--- src/rtl/ram_arbiter_if.sv ---
// ram_arbiter_if
//   Bundles the two requester ports and the RAM-side handshake of ram_arbiter.
//   Signal names carry the direction as seen from the arbiter (i_ = into the
//   arbiter, o_ = out of the arbiter).
//   Port A / port B : addr, wdata, read/write strobes in; rdata, done, err out
//   RAM side        : addr, wdata, level-held read/write out; rdata, done in
//   Status          : o_busy
//   Modports: slave  = arbiter view
//             master = environment view (requesters and RAM model)
interface ram_arbiter_if #(
  parameter int unsigned ADDR_W = 16,
  parameter int unsigned DATA_W = 8
);
  // Port A
  logic [ADDR_W-1:0] i_a_addr;
  logic [DATA_W-1:0] i_a_wdata;
  logic              i_a_read;
  logic              i_a_write;
  logic [DATA_W-1:0] o_a_rdata;
  logic              o_a_done;
  logic              o_a_err;
  // Port B
  logic [ADDR_W-1:0] i_b_addr;
  logic [DATA_W-1:0] i_b_wdata;
  logic              i_b_read;
  logic              i_b_write;
  logic [DATA_W-1:0] o_b_rdata;
  logic              o_b_done;
  logic              o_b_err;
  // RAM
  logic [ADDR_W-1:0] o_mem_addr;
  logic [DATA_W-1:0] o_mem_wdata;
  logic              o_mem_read;
  logic              o_mem_write;
  logic [DATA_W-1:0] i_mem_rdata;
  logic              i_mem_done;
  // Status
  logic              o_busy;

  modport slave (
    input  i_a_addr, i_a_wdata, i_a_read, i_a_write,
    output o_a_rdata, o_a_done, o_a_err,
    input  i_b_addr, i_b_wdata, i_b_read, i_b_write,
    output o_b_rdata, o_b_done, o_b_err,
    output o_mem_addr, o_mem_wdata, o_mem_read, o_mem_write,
    input  i_mem_rdata, i_mem_done,
    output o_busy
  );

  modport master (
    output i_a_addr, i_a_wdata, i_a_read, i_a_write,
    input  o_a_rdata, o_a_done, o_a_err,
    output i_b_addr, i_b_wdata, i_b_read, i_b_write,
    input  o_b_rdata, o_b_done, o_b_err,
    input  o_mem_addr, o_mem_wdata, o_mem_read, o_mem_write,
    output i_mem_rdata, i_mem_done,
    input  o_busy
  );
endinterface

--- src/rtl/ram_arbiter.sv ---
// ram_arbiter
//   Shares one data RAM between the core data port (A) and an auxiliary
//   master (B). Each port issues a one-cycle read/write strobe which is
//   captured into a per-port slot; slots are served one at a time with
//   round-robin priority. The RAM sees a level-held strobe until it answers
//   with i_mem_done (or the access times out), then the owning port gets a
//   one-cycle done pulse with read data and an error flag.
//   Ports:
//     i_clk    : clock, rising edge
//     i_rst_n  : asynchronous active-low reset
//     bus      : ram_arbiter_if.slave (port A, port B, RAM handshake, o_busy)
//   Parameters:
//     ADDR_W, DATA_W  : address / data width
//     TIMEOUT_CYCLES  : ACCESS cycles without i_mem_done before abort (0 = off)
module ram_arbiter #(
  parameter int unsigned ADDR_W         = 16,
  parameter int unsigned DATA_W         = 8,
  parameter int unsigned TIMEOUT_CYCLES = 255
) (
  input  logic          i_clk,
  input  logic          i_rst_n,
  ram_arbiter_if.slave  bus
);

  typedef enum logic [1:0] {
    IDLE   = 2'd0,
    ACCESS = 2'd1,
    RESP   = 2'd2
  } state_t;

  localparam bit           TO_EN   = (TIMEOUT_CYCLES != 0);
  localparam logic [7:0]   TO_LAST = (TIMEOUT_CYCLES == 0) ? 8'd0 : 8'(TIMEOUT_CYCLES - 1);

  // Grant encoding: 0 = port A, 1 = port B.
  state_t              r_state;
  state_t              w_state_nxt;
  logic                r_gnt;
  logic                w_gnt_nxt;
  logic                r_last;
  logic [7:0]          r_cnt;
  logic                r_err;

  // Request slots
  logic                r_a_vld;
  logic                r_a_wr;
  logic [ADDR_W-1:0]   r_a_addr;
  logic [DATA_W-1:0]   r_a_wdata;
  logic                r_b_vld;
  logic                r_b_wr;
  logic [ADDR_W-1:0]   r_b_addr;
  logic [DATA_W-1:0]   r_b_wdata;

  // Per-port read data, held until that port's next completion
  logic [DATA_W-1:0]   r_a_rdata;
  logic [DATA_W-1:0]   r_b_rdata;

  logic                w_a_req;
  logic                w_b_req;
  logic                w_sel_wr;
  logic [ADDR_W-1:0]   w_sel_addr;
  logic [DATA_W-1:0]   w_sel_wdata;
  logic                w_access;
  logic                w_resp;
  logic                w_timeout;

  assign w_a_req     = bus.i_a_read | bus.i_a_write;
  assign w_b_req     = bus.i_b_read | bus.i_b_write;
  assign w_sel_wr    = r_gnt ? r_b_wr    : r_a_wr;
  assign w_sel_addr  = r_gnt ? r_b_addr  : r_a_addr;
  assign w_sel_wdata = r_gnt ? r_b_wdata : r_a_wdata;
  assign w_access    = (r_state == ACCESS);
  assign w_resp      = (r_state == RESP);
  assign w_timeout   = TO_EN && (r_cnt == TO_LAST);

  // ---------------------------------------------------------------------------
  // FSM: state register
  // ---------------------------------------------------------------------------
  always_ff @(posedge i_clk or negedge i_rst_n) begin
    if (!i_rst_n) begin
      r_state <= IDLE;
      r_gnt   <= 1'b0;
      r_last  <= 1'b1;
    end else begin
      r_state <= w_state_nxt;
      r_gnt   <= w_gnt_nxt;
      if (w_resp) begin
        r_last <= r_gnt;
      end
    end
  end

  // ---------------------------------------------------------------------------
  // FSM: next state and grant
  // ---------------------------------------------------------------------------
  always_comb begin
    w_state_nxt = r_state;
    w_gnt_nxt   = r_gnt;
    case (r_state)
      IDLE: begin
        if (r_a_vld || r_b_vld) begin
          w_state_nxt = ACCESS;
          // On a tie the port that was not served last wins.
          w_gnt_nxt   = (r_a_vld && r_b_vld) ? ~r_last : r_b_vld;
        end
      end
      ACCESS: begin
        if (bus.i_mem_done || w_timeout) begin
          w_state_nxt = RESP;
        end
      end
      RESP: begin
        w_state_nxt = IDLE;
      end
      default: begin
        w_state_nxt = IDLE;
      end
    endcase
  end

  // ---------------------------------------------------------------------------
  // Timeout counter, error flag and read data
  // ---------------------------------------------------------------------------
  always_ff @(posedge i_clk or negedge i_rst_n) begin
    if (!i_rst_n) begin
      r_cnt     <= '0;
      r_err     <= 1'b0;
      r_a_rdata <= '0;
      r_b_rdata <= '0;
    end else begin
      // Counter is zero on every entry into ACCESS.
      if (w_access) begin
        r_cnt <= r_cnt + 8'd1;
      end else begin
        r_cnt <= '0;
      end

      if (w_access) begin
        if (bus.i_mem_done) begin
          r_err <= 1'b0;
          if (!w_sel_wr) begin
            if (r_gnt) begin
              r_b_rdata <= bus.i_mem_rdata;
            end else begin
              r_a_rdata <= bus.i_mem_rdata;
            end
          end
        end else if (w_timeout) begin
          r_err <= 1'b1;
          if (r_gnt) begin
            r_b_rdata <= '0;
          end else begin
            r_a_rdata <= '0;
          end
        end
      end
    end
  end

  // ---------------------------------------------------------------------------
  // Request slots. A slot stays valid from capture until the end of its RESP
  // cycle, so any strobe during that window is dropped.
  // ---------------------------------------------------------------------------
  always_ff @(posedge i_clk or negedge i_rst_n) begin
    if (!i_rst_n) begin
      r_a_vld   <= 1'b0;
      r_a_wr    <= 1'b0;
      r_a_addr  <= '0;
      r_a_wdata <= '0;
    end else if (w_a_req && !r_a_vld) begin
      r_a_vld   <= 1'b1;
      r_a_wr    <= bus.i_a_write;
      r_a_addr  <= bus.i_a_addr;
      r_a_wdata <= bus.i_a_wdata;
    end else if (w_resp && !r_gnt) begin
      r_a_vld   <= 1'b0;
    end
  end

  always_ff @(posedge i_clk or negedge i_rst_n) begin
    if (!i_rst_n) begin
      r_b_vld   <= 1'b0;
      r_b_wr    <= 1'b0;
      r_b_addr  <= '0;
      r_b_wdata <= '0;
    end else if (w_b_req && !r_b_vld) begin
      r_b_vld   <= 1'b1;
      r_b_wr    <= bus.i_b_write;
      r_b_addr  <= bus.i_b_addr;
      r_b_wdata <= bus.i_b_wdata;
    end else if (w_resp && r_gnt) begin
      r_b_vld   <= 1'b0;
    end
  end

  // ---------------------------------------------------------------------------
  // Outputs. Memory outputs are decoded from the state register so that an
  // asynchronous reset drops the strobes immediately.
  // ---------------------------------------------------------------------------
  always_comb begin
    bus.o_mem_read  = w_access & ~w_sel_wr;
    bus.o_mem_write = w_access &  w_sel_wr;
    bus.o_mem_addr  = w_access ? w_sel_addr  : '0;
    bus.o_mem_wdata = w_access ? w_sel_wdata : '0;

    bus.o_a_done    = w_resp & ~r_gnt;
    bus.o_a_err     = w_resp & ~r_gnt & r_err;
    bus.o_a_rdata   = r_a_rdata;
    bus.o_b_done    = w_resp &  r_gnt;
    bus.o_b_err     = w_resp &  r_gnt & r_err;
    bus.o_b_rdata   = r_b_rdata;

    bus.o_busy      = (r_state != IDLE) | r_a_vld | r_b_vld;
  end

endmodule

--- src/flat_wrapper.sv ---
// flat-port wrapper written by rule: the top's interface ports become plain ports
module ram_arbiter_flat 
#(
  parameter int unsigned ADDR_W         = 16,
  parameter int unsigned DATA_W         = 8,
  parameter int unsigned TIMEOUT_CYCLES = 255
)
  (i_clk, i_rst_n, bus_i_a_addr, bus_i_a_wdata, bus_i_a_read, bus_i_a_write, bus_o_a_rdata, bus_o_a_done, bus_o_a_err, bus_i_b_addr, bus_i_b_wdata, bus_i_b_read, bus_i_b_write, bus_o_b_rdata, bus_o_b_done, bus_o_b_err, bus_o_mem_addr, bus_o_mem_wdata, bus_o_mem_read, bus_o_mem_write, bus_i_mem_rdata, bus_i_mem_done, bus_o_busy);
  ram_arbiter_if #(.ADDR_W(ADDR_W), .DATA_W(DATA_W)) bus_i ();
  input  logic i_clk;
  input  logic i_rst_n;
  input wire logic [$bits(bus_i.i_a_addr)-1:0] bus_i_a_addr;
  input wire logic [$bits(bus_i.i_a_wdata)-1:0] bus_i_a_wdata;
  input wire logic [$bits(bus_i.i_a_read)-1:0] bus_i_a_read;
  input wire logic [$bits(bus_i.i_a_write)-1:0] bus_i_a_write;
  output wire logic [$bits(bus_i.o_a_rdata)-1:0] bus_o_a_rdata;
  output wire logic [$bits(bus_i.o_a_done)-1:0] bus_o_a_done;
  output wire logic [$bits(bus_i.o_a_err)-1:0] bus_o_a_err;
  input wire logic [$bits(bus_i.i_b_addr)-1:0] bus_i_b_addr;
  input wire logic [$bits(bus_i.i_b_wdata)-1:0] bus_i_b_wdata;
  input wire logic [$bits(bus_i.i_b_read)-1:0] bus_i_b_read;
  input wire logic [$bits(bus_i.i_b_write)-1:0] bus_i_b_write;
  output wire logic [$bits(bus_i.o_b_rdata)-1:0] bus_o_b_rdata;
  output wire logic [$bits(bus_i.o_b_done)-1:0] bus_o_b_done;
  output wire logic [$bits(bus_i.o_b_err)-1:0] bus_o_b_err;
  output wire logic [$bits(bus_i.o_mem_addr)-1:0] bus_o_mem_addr;
  output wire logic [$bits(bus_i.o_mem_wdata)-1:0] bus_o_mem_wdata;
  output wire logic [$bits(bus_i.o_mem_read)-1:0] bus_o_mem_read;
  output wire logic [$bits(bus_i.o_mem_write)-1:0] bus_o_mem_write;
  input wire logic [$bits(bus_i.i_mem_rdata)-1:0] bus_i_mem_rdata;
  input wire logic [$bits(bus_i.i_mem_done)-1:0] bus_i_mem_done;
  output wire logic [$bits(bus_i.o_busy)-1:0] bus_o_busy;
  assign bus_i.i_a_addr = bus_i_a_addr;
  assign bus_i.i_a_wdata = bus_i_a_wdata;
  assign bus_i.i_a_read = bus_i_a_read;
  assign bus_i.i_a_write = bus_i_a_write;
  assign bus_o_a_rdata = bus_i.o_a_rdata;
  assign bus_o_a_done = bus_i.o_a_done;
  assign bus_o_a_err = bus_i.o_a_err;
  assign bus_i.i_b_addr = bus_i_b_addr;
  assign bus_i.i_b_wdata = bus_i_b_wdata;
  assign bus_i.i_b_read = bus_i_b_read;
  assign bus_i.i_b_write = bus_i_b_write;
  assign bus_o_b_rdata = bus_i.o_b_rdata;
  assign bus_o_b_done = bus_i.o_b_done;
  assign bus_o_b_err = bus_i.o_b_err;
  assign bus_o_mem_addr = bus_i.o_mem_addr;
  assign bus_o_mem_wdata = bus_i.o_mem_wdata;
  assign bus_o_mem_read = bus_i.o_mem_read;
  assign bus_o_mem_write = bus_i.o_mem_write;
  assign bus_i.i_mem_rdata = bus_i_mem_rdata;
  assign bus_i.i_mem_done = bus_i_mem_done;
  assign bus_o_busy = bus_i.o_busy;
  ram_arbiter #(.ADDR_W(ADDR_W), .DATA_W(DATA_W), .TIMEOUT_CYCLES(TIMEOUT_CYCLES)) u_core (.i_clk(i_clk), .i_rst_n(i_rst_n), .bus(bus_i));
endmodule
--- config.mk ---
export PLATFORM = ihp-sg13g2
export DESIGN_NAME = ram_arbiter_flat
export DESIGN_NICKNAME = d
export VERILOG_FILES = /design/src/rtl/ram_arbiter_if.sv /design/src/rtl/ram_arbiter.sv /design/src/flat_wrapper.sv
export SDC_FILE = /design/constraint.sdc
export NUM_CORES = 1
export LEC_CHECK = 0
export ABC_CLOCK_PERIOD_IN_PS = 1900
export BUFFER_PORTS_ARGS = -buffer_cell sg13g2_buf_2
export CAP_MARGIN = 20
export CORE_UTILIZATION = 58
export CTS_BUF_LIST = sg13g2_buf_2 sg13g2_buf_4 sg13g2_buf_8
export CTS_CLUSTER_DIAMETER = 30
export DETAILED_ROUTE_END_ITERATION = 12
export PLACE_DENSITY = 0.91
export REMOVE_ABC_BUFFERS = 1
export SETUP_SLACK_MARGIN = 0.2
export SLEW_MARGIN = 20
export SYNTH_ARGS = -nofsm -noshare
export SYNTH_HDL_FRONTEND = slang
export SYNTH_SLANG_ARGS = --single-unit
--- constraint.sdc ---
create_clock -name i_clk -period 1.9 [get_ports i_clk]
set_clock_uncertainty 0.1 [all_clocks]
set_input_delay 0.38 -clock i_clk [delete_from_list [all_inputs] [get_ports i_clk]]
set_output_delay 0.38 -clock i_clk [all_outputs]
set_load 0.01 [all_outputs]
==> results of run 1 <==
==> registers in the layout, indices dropped and copies added, names as in the netlist <==
| name | count |
|---|---|
| u_core.r_a_vld | 1 |
| u_core.r_state | 2 |
| u_core.r_a_wr | 1 |
| u_core.r_gnt | 1 |
| u_core.r_a_addr | 16 |
| u_core.r_b_wr | 1 |
| u_core.bus.o_a_rdata | 8 |
| u_core.r_a_wdata | 8 |
| u_core.r_cnt | 8 |
| u_core.r_b_vld | 1 |
| u_core.bus.o_b_rdata | 8 |
| u_core.r_err | 1 |
| u_core.r_last | 1 |
| u_core.r_b_addr | 16 |
| u_core.r_b_wdata | 8 |
==> metal layers <==
layer	vias up	wire length [um]
Metal1	1482	-
Metal2	1296	7290
Metal3	69	6038
Metal4	0	527
Metal5	-	0
==> worst max path at each step <==
stage	to	slack, ns	start	cells after the start
2_1_floorplan	u_core.r_a_addr[0]	0.006	bus_i_a_read	2
3_3_place_gp	bus_o_mem_wdata[1]	0.48	u_core.r_gnt	5
3_5_place_dp	u_core.bus.o_a_rdata[5]	0.45	bus_i_mem_done	5
4_1_cts	bus_o_mem_addr[6]	0.20	u_core.r_gnt	5
5_1_grt	bus_o_mem_wdata[5]	0.20	u_core.r_state[1]	6
6_report	bus_o_mem_addr[8]	0.27	u_core.r_gnt	5
==> stage by stage <==
stage	hold WS [ns]	util	setup slack (ns)	instances
floorplan	0.1692	-	0.006265	304
global placement	0.1910	0.7146	0.4801	453
detailed placement	0.1984	0.7146	0.4528	453
CTS	0.1232	0.7609	0.1965	487
global route	0.1130	0.7624	0.2014	487
finish	0.1339	0.7624	0.2687	487
==> final cells by class <==
cell class              instances  area [um2]  share of cell area
clock buffers                  17       391.9             0.04748
clock inverters                15       81.65            0.009892
inverters                       4       23.59            0.002858
multi-input cells             219        2457              0.2976
flip-flops and latches         81        3970              0.4810
repair buffers                151        1330              0.1611
==> power by group through the flow <==
stage	Combinational, mW	Sequential (mW)	Clock [mW]
2_1_floorplan	1.01	3.62	0
3_3_place_gp	1.66	3.62	0
3_5_place_dp	1.72	3.65	0
4_1_cts	1.77	3.64	1.12
5_1_grt	1.93	3.70	1.19
6_report	1.77	3.64	1.12
==> placed cells by master, fill, tap and decap left out, types with 4 or more instances in the layout <==
master    instances
a21o_1           16
a21oi_1          27
and2_1           17
buf_1            31
buf_2           117
buf_4             4
buf_8            16
dfrbpq_1         80
inv_1            18
mux2_1           51
nand2_1          51
nand2b_1          4
nor2_1           18
o21ai_1           9
xor2_1            6
==> cells by family after synthesis <==
kind of cell	Yosys count
simple gates	108
flops	81
compound gates	53
xor+xnor	7
buf+inv	20
mux	51
==> what timing repair did <==
action,in CTS,in global routing
endpoints found under the hold margin,0,0
resized for setup,3,7
endpoints found under the setup margin,17,23
setup buffers,2,0
==> run metrics, run 1 <==
status=finished with violations; failing checks=fanout limit; Post-Synthesis Cells=320; reg-to-reg endpoint=u_core.bus.o_a_rdata[5]; Worst Hold End=u_core.r_a_wdata[6]; Slew @ Worst Pin=0.4459 ns; num ports=110; DRT antenna net count=0; Setup crit end kind=output port; WL/cell=28.45 um; count leader, synth=dfrbpq_1; xor and xnor area share after synthesis=0.01546; finished layout cell area=0.008254 mm2; Die ar.=0.02001 mm2; Net Sw Power=1.609 mW; ys flop type=dfrbpq_1; CTS Buf Count=17; Logic pwr share=0.271; first-pass GRT wire length=21410 um; GR Util Metal2=0.2452; HPWL Detailed=11010 um; Synth area leader=dfrbpq_1; final-report setup violation count=0; Power Total=6.529 mW; fin crit share=0.8586; Starting Density=0.6072; cts hold-fix bufs=0; Iteration-0 DRC Markers=167; Crit Path Class=reg -> out; Worst Path Max Fanout=8; total number of vias=2847; Total Routed Length=13860 um; die width=141.5 um; ranking of synthesized cells by area=dfrbpq_1, mux2_1, nand2_1; library cells used by synthesis=23; post-synthesis sequential area ratio=0.6036; share of cells above drive strength 1=0.2875; largest family of logic cells by synthesized area=multiplexers; post-synthesis mux area share=0.1408; crit-path max cell delay=0.24 ns; Syn-to-layout area delta=25.56%; Buf/Inv on CP=3; Port Buffers=109; H-tree depth=4; WHS Path Cells=2; clock root buffer=buf_4; CTS Buffer Depth=2; global route hottest layer=Metal2; Avg Vias per Cell=5.846; GR Overflow Total=0; final slew viol count=0; Layout Nets=537; Sum Neg Setup Slack=0 ns; WP data arrival=1.15 ns; Core Region=0.01083 mm2; Crit Reg-Reg Startpoint=u_core.r_cnt[1]; ant diodes=0; Cell Rows=27; largest net degree at the start of global routing=17; clock latency on the worst-skew pair=0.33 ns; Yosys reg bits=81; CP max stage cell=dfrbpq_1; total global routing track utilization=0.09750; vias in the first global route=3087; post-synthesis simple-gate area fraction=0.1347; WP data required=1.42 ns; clock share of power=0.171; YS warnings=1; pins over their fanout limit=1; Placed Instance Area=0.007737 mm2; f_max=0.6130 GHz; unrepaired setup endpoints after global routing=false; relative slew slack=0.8222; top cell type's share of synthesized area=0.6036; Worst Hold Class=in -> reg; internal power=4.920 mW; Final Hold Viols=0; Reg2Reg Setup Slack=0.59 ns; fin crit period=1.631 ns; Pwr per Cell Area=791.1 mW/mm2; CTS tree=built; Die Span Y=141.5 um; Synth Cell Area=0.006574 mm2; DRC Markers=0; CTS Sinks=81; Tapcell Cnt=0; critical-path cell list=buf_4, buf_2, nand2_1, a21oi_1, buf_2; CP most frequent cell=buf_2; MaxCap Viol Count=0; GR Util Metal4=0.008368; top post-synthesis cells by count=dfrbpq_1, mux2_1, nand2_1; routing usage on Metal3=0.1485; sequential share of power=0.558; reg2reg path depth=4; hold path startpoint=bus_i_a_wdata[6]; Worst-path clk slew=0.04 ns; Leak=228.4 nW; drt pass-1 iters=4; fraction of power spent switching nets=0.2465; compound-cell area share of the yosys netlist=0.08280; antenna violations before repair=0; Avg Cell Area, Syn=20.54 um2; Final Wtd Congestion=0.5809; Largest delay share family, worst path=buffers and inverters; CP Launch Type=register; VDD IR-drop max=7.837 mV; number of fillers in the final layout=420
(Power assumes the default switching activity.)
==> run 2: changes to the inputs <==
REMOVE_ABC_BUFFERS = default   (was 1)
==> run 2 against run 1 <==
  * The run still ends with fanout limit unresolved
  * Die area did not move
  * Sequential cell count unchanged
  * Hold slack improved by 0.0025 ns
  * Global-route usage shrank 0.24 points
  * Sequential share of layout area fell by 0.14 points
  * Total power is 0.52% higher
  * Count of clock-buffer cells in the layout is the same
  * Critical path type unchanged
  * Critical endpoint is now bus_o_b_err
  * Largest power group unchanged
==> run metrics, run 2 (synthesis gave the netlist of run 1 again) <==
ant diodes=0 (unchanged); vias in the first global route=3067 (-0.65%); Metal4 Wirelength=425 um (-19%); Sum Neg Setup Slack=0 ns (unchanged); CTS Buffer Depth=2 (unchanged); Largest regs=u_core.r_a_addr (16), u_core.r_b_addr (16); Worst Path Max Fanout=8 (unchanged); Crit Path Class=reg -> out; Cell Rows=27 (unchanged); Routed Metal2 length=7187 um (-1.4%); GR Overflow Total=0 (unchanged); Starting Density=0.6072 (unchanged); Post-Layout Cell Count=486 (-0.21%); Slew @ Worst Pin=0.4699 ns (+0.02400 ns); final-report setup violation count=0 (unchanged); WL/cell=28.64 um (+0.68%); CTS tree=built; Final Wtd Congestion=0.5535 (-4.7%); Die Span Y=141.5 um (unchanged); total number of vias=2872 (+0.88%); die width=141.5 um (unchanged); leading cell type in the layout, fill and taps excluded=buf_2; Tapcell Cnt=0 (unchanged); WP data arrival=1.15 ns (about the same); drt pass-1 iters=4 (unchanged); unrepaired setup endpoints after global routing=true; Leak=225.7 nW (-1.2%); DRT antenna net count=0 (unchanged); Iteration-0 DRC Markers=196 (+17%); WP data required=1.42 ns (about the same); CTS Sinks=81 (unchanged); Power Total=6.563 mW (+0.52%); Reg area=0.003970 mm2 (unchanged); Worst-path clk slew=0.03 ns (about the same); Worst Hold Class=in -> reg; num ports=110 (unchanged); multi-input logic area=0.002473 mm2 (+0.66%); Syn-to-layout area delta=25.92%; Port Buffers=109 (unchanged); H-tree depth=4 (unchanged); DRC Markers=0 (unchanged); Setup crit end kind=output port; reg2reg path depth=4 (unchanged); relative slew slack=0.8126 (-0.009570); HPWL Detailed=10820 um (-1.7%); WHS Path Cells=2 (unchanged); status=finished with violations; clock root buffer=buf_4; top routing layer in use=Metal4; f_max=0.6121 GHz (-0.14%); Core Region=0.01083 mm2 (unchanged); share of cells above drive strength 1=0.2942 (+0.006764); MaxCap Viol Count=0 (unchanged); pins over their fanout limit=1 (unchanged); number of fillers in the final layout=428 (+1.9%); total global routing track utilization=0.09506 (-0.002434); final slew viol count=0 (unchanged); failing checks=fanout limit; Metal3 wire len=6308 um (+4.5%); VDD IR-drop max=9.290 mV (+19%); Die ar.=0.02001 mm2 (unchanged); Avg Vias per Cell=5.909 (+1.1%); antenna violations before repair=0 (unchanged); placed cells=450 (-0.66%); cts hold-fix bufs=0 (unchanged); Hold WS=0.1364 ns (+0.002477 ns); syn_nets=383; fin crit period=1.634 ns (+0.002277 ns); most frequent cells in the layout=buf_2, dfrbpq_1, nand2_1, mux2_1, buf_1; largest net degree at the start of global routing=17 (unchanged); Layout Nets=536 (-0.19%); Pwr per Cell Area=792.9 mW/mm2 (+0.23%); Total Routed Length=13920 um (+0.47%); Final Hold Viols=0 (unchanged); fin crit share=0.8598 (+0.001198); CP Launch Type=register; CTS Buf Count=17 (unchanged); clock latency on the worst-skew pair=0.33 ns (about the same); first-pass GRT wire length=20900 um (-2.4%)
## run 2: changes by cell type in the layout (fill, tap and decap cells not counted), sizes merged
cell / delta
buf: -1
## run 2: where the power goes
| group | switching [mW] | internal, mW | total [mW] |
|---|---|---|---|
| clock network | 0.454 | 0.658 | 1.11 |
| logic | 0.854 | 0.948 | 1.80 |
| registers | 0.308 | 3.34 | 3.65 |
## run 2: critical path, cell delays in order, from the launching register on
cell      delay (ns)
dfrbpq_2        0.23
inv_2           0.10
buf_2           0.13
nor2_1          0.16
and2_1          0.13
buf_2           0.08
## run 2: area by class of cell
cell class	count	share of cell area
Clock buffer	17	0.04735
Clock inverter	15	0.009864
Inverter	4	0.002850
Multi-Input combinational cell	219	0.2988
Sequential cell	81	0.4796
Timing Repair Buffer	150	0.1616
## run 2: timing repair
item / CTS / global route
endpoints found under the setup margin: 15 / 26
pin swaps: 0 / 0
gates resized for setup: 5 / 13
setup buffers: 4 / 0
## run 2: path summary, 6_finish.rpt
| kind | endpoint | slack (ns) | from |
|---|---|---|---|
| worst max-delay path | bus_o_b_err | 0.27 | u_core.r_gnt |
| worst min-delay path | u_core.r_b_addr[11] | 0.14 | bus_i_b_addr[11] |
| worst max register to register | u_core.bus.o_a_rdata[7] | 0.57 | u_core.r_cnt[1] |
| worst min register to register | u_core.r_last | 0.20 | u_core.r_last |
| max in group asynchronous | u_core.r_state[1] | 0.99 | i_rst_n |
| min in group asynchronous | u_core.r_b_addr[2] | 0.16 | i_rst_n |
## run 2: through the flow
stage | setup WS [ns] | instance area, um2 | util
finish | 0.2664 | 8277 | 0.7645
global route | 0.1919 | 8277 | 0.7645
CTS | 0.1922 | 8219 | 0.7592
detailed placement | 0.4071 | 7708 | 0.7119
global placement | 0.4176 | 7708 | 0.7119
floorplan | 0.6940 | 6574 | -
## run 2: layer usage
| metal | vias to the layer above | GRT usage |
|---|---|---|
| Metal5 | - | 0 |
| Metal4 | 0 | 0.002325 |
| Metal3 | 70 | 0.1531 |
| Metal2 | 1325 | 0.2341 |
| Metal1 | 1477 | - |
==> run 3: changes to the inputs <==
--- a/constraint.sdc
+++ b/constraint.sdc
@@ -3,3 +3,3 @@
 set_input_delay 0.38 -clock i_clk [delete_from_list [all_inputs] [get_ports i_clk]]
 set_output_delay 0.38 -clock i_clk [all_outputs]
-set_load 0.01 [all_outputs]
+set_load 0.1 [all_outputs]
==> run 3 against run 2 <==
  * The run still ends with fanout limit unresolved
  * Non-clock buffer count up 8
  * Sequential share of layout area down 4.2 points
  * First-iteration DRC count down 1.5%
  * Maximum frequency down 1.0%
  * Largest cell class unchanged
==> run metrics, run 3 (synthesis gave the netlist of run 1 again) <==
status=finished with violations; failing checks=fanout limit; Starting Density=0.6072 (unchanged); syn_nets=383 (unchanged); Worst-path clk slew=0.03 ns (about the same); WP data arrival=1.17 ns (+0.02 ns); Crit Reg-Reg Startpoint=u_core.r_cnt[3]; vias in the first global route=3120 (+1.7%); drt pass-1 iters=4 (unchanged); Iteration-0 DRC Markers=193 (-1.5%); Final Hold Viols=0 (unchanged); fin crit period=1.651 ns (+0.01716 ns); critical-path cell list=buf_4, buf_4, nand2_1, a21oi_2, buf_16; Tapcell Cnt=0 (unchanged); Critical Path End=bus_o_mem_addr[5]; Leak=210.6 nW (-6.7%); CP most frequent cell=buf_4; HPWL Detailed=11170 um (+3.2%); Total Routed Length=15040 um (+8.1%); Die Span Y=141.5 um (unchanged); fin crit share=0.8688 (+0.009032); Setup crit end kind=output port; antenna violations before repair=0 (unchanged); DRT antenna net count=0 (unchanged); Largest delay share family, worst path=buffers and inverters; WP data required=1.42 ns (about the same); Pwr per Cell Area=956.6 mW/mm2 (+21%); Placed Instance Area=0.008225 mm2 (+6.7%); num ports=110 (unchanged); cts hold-fix bufs=0 (unchanged); Final Wtd Congestion=0.5438 (-1.8%); CTS tree=built; Worst Path Max Fanout=8 (unchanged); total global routing track utilization=0.1005 (+0.005425); Core Region=0.01083 mm2 (unchanged); CP max stage cell=dfrbpq_2; first-pass GRT wire length=21960 um (+5.1%); Port Buffers=109 (unchanged); relative slew slack=0.8189 (+0.006318); CTS Buf Count=17 (unchanged); Worst Hold Class=in -> reg; ant diodes=0 (unchanged); Syn-to-layout area delta=38.12%; die width=141.5 um (unchanged); CTS Buffer Depth=2 (unchanged); crit-path max cell delay=0.22 ns (about the same); DRC Markers=0 (unchanged); H-tree depth=4 (unchanged); WL/cell=30.45 um (+6.3%); most frequent cells in the layout=buf_2, dfrbpq_1, mux2_1; VDD IR-drop max=13.29 mV (+43%); leading cell type in the layout, fill and taps excluded=buf_2; Avg Vias per Cell=6.083 (+2.9%); Die ar.=0.02001 mm2 (unchanged); final slew viol count=0 (unchanged); share of cells above drive strength 1=0.3482 (+0.05394); Buf/Inv on CP=3 (unchanged); Largest regs=u_core.r_a_addr (16), u_core.r_b_addr (16); total number of vias=3005 (+4.6%); unrepaired setup endpoints after global routing=false; Slew @ Worst Pin=0.4540 ns (-0.01584 ns); reg-to-reg endpoint=u_core.bus.o_b_rdata[4]; MaxCap Viol Count=0 (unchanged); pins over their fanout limit=1 (unchanged); final-report setup violation count=0 (unchanged); clock latency on the worst-skew pair=0.34 ns (about the same); Reg2Reg Setup Slack=0.61 ns (+0.04 ns); reg2reg path depth=4 (unchanged); largest net degree at the start of global routing=17 (unchanged); CP Launch Type=register; Layout Nets=544 (+1.5%); clock root buffer=buf_4; Cell Rows=27 (unchanged); Crit Path Class=reg -> out; f_max=0.6058 GHz (-1.0%); GR Overflow Total=0 (unchanged); finished layout cell area=0.009079 mm2 (+9.7%); Hold WS=0.1313 ns (-0.005049 ns); CTS Sinks=81 (unchanged); stages on the worst setup path=5 (unchanged); CP startpoint=u_core.r_gnt
==> run 3: cell types whose count changed in the layout (fill, tap and decap cells not counted), sizes merged <==
| cell | before | now |
|---|---|---|
| buf | 167 | 175 |
==> run 3: final cells by class <==
type	instances	area, um2
Clock inverter	15	81.65
Inverter	4	23.59
Fill cell	317	1747
Timing Repair Buffer	158	2007
Multi-Input combinational cell	219	2602
Clock buffer	17	391.9
Sequential cell	81	3974
==> run 3: worst min-delay path by stage <==
stage,startpoint,end,depth (start not counted)
after floorplan,u_core.r_err,u_core.r_err,2
after global placement,u_core.r_last,u_core.r_last,2
after detailed placement,u_core.r_last,u_core.r_last,2
after CTS,bus_i_b_addr[12],u_core.r_b_addr[12],2
after global routing,bus_i_b_addr[12],u_core.r_b_addr[12],2
final,bus_i_b_addr[12],u_core.r_b_addr[12],2
==> run 3: power breakdown <==
part / switching, mW / total (mW) / internal, mW
logic: 2.40 / 3.92 / 1.52
registers: 0.317 / 3.66 / 3.34
clock network: 0.451 / 1.11 / 0.659
==> run 3: routing by layer <==
layer | track usage | share of wire | routed length, um | vias up
Metal3 | 0.1560 | 0.44 | 6644 | 98
Metal4 | 0.004184 | 0.051 | 772 | 0
Metal5 | 0 | 0 | 0 | -
Metal1 | - | - | - | 1494
Metal2 | 0.2534 | 0.51 | 7627 | 1413
==> run 3: timing repair <==
action | 4_1_cts | 5_1_grt
setup endpoints to repair | 27 | 29
setup buffers | 3 | 4
endpoints found under the hold margin | 0 | 0
pin swaps | 1 | 5
resized for setup | 31 | 30
==> run 3: metrics by stage <==
step | setup slack, ns | power (mW) | utilization | setup TNS, ns | std cells
2_1_floorplan | -0.08942 | 6.106 | - | -0.08942 | 320
3_3_place_gp | 0.4095 | 7.073 | 0.7597 | 0 | 455
3_5_place_dp | 0.3383 | 7.174 | 0.7597 | 0 | 455
4_1_cts | 0.1783 | 8.473 | 0.8207 | 0 | 490
5_1_grt | 0.1788 | 9.013 | 0.8386 | 0 | 494
6_report | 0.2492 | 8.686 | 0.8386 | 0 | 494
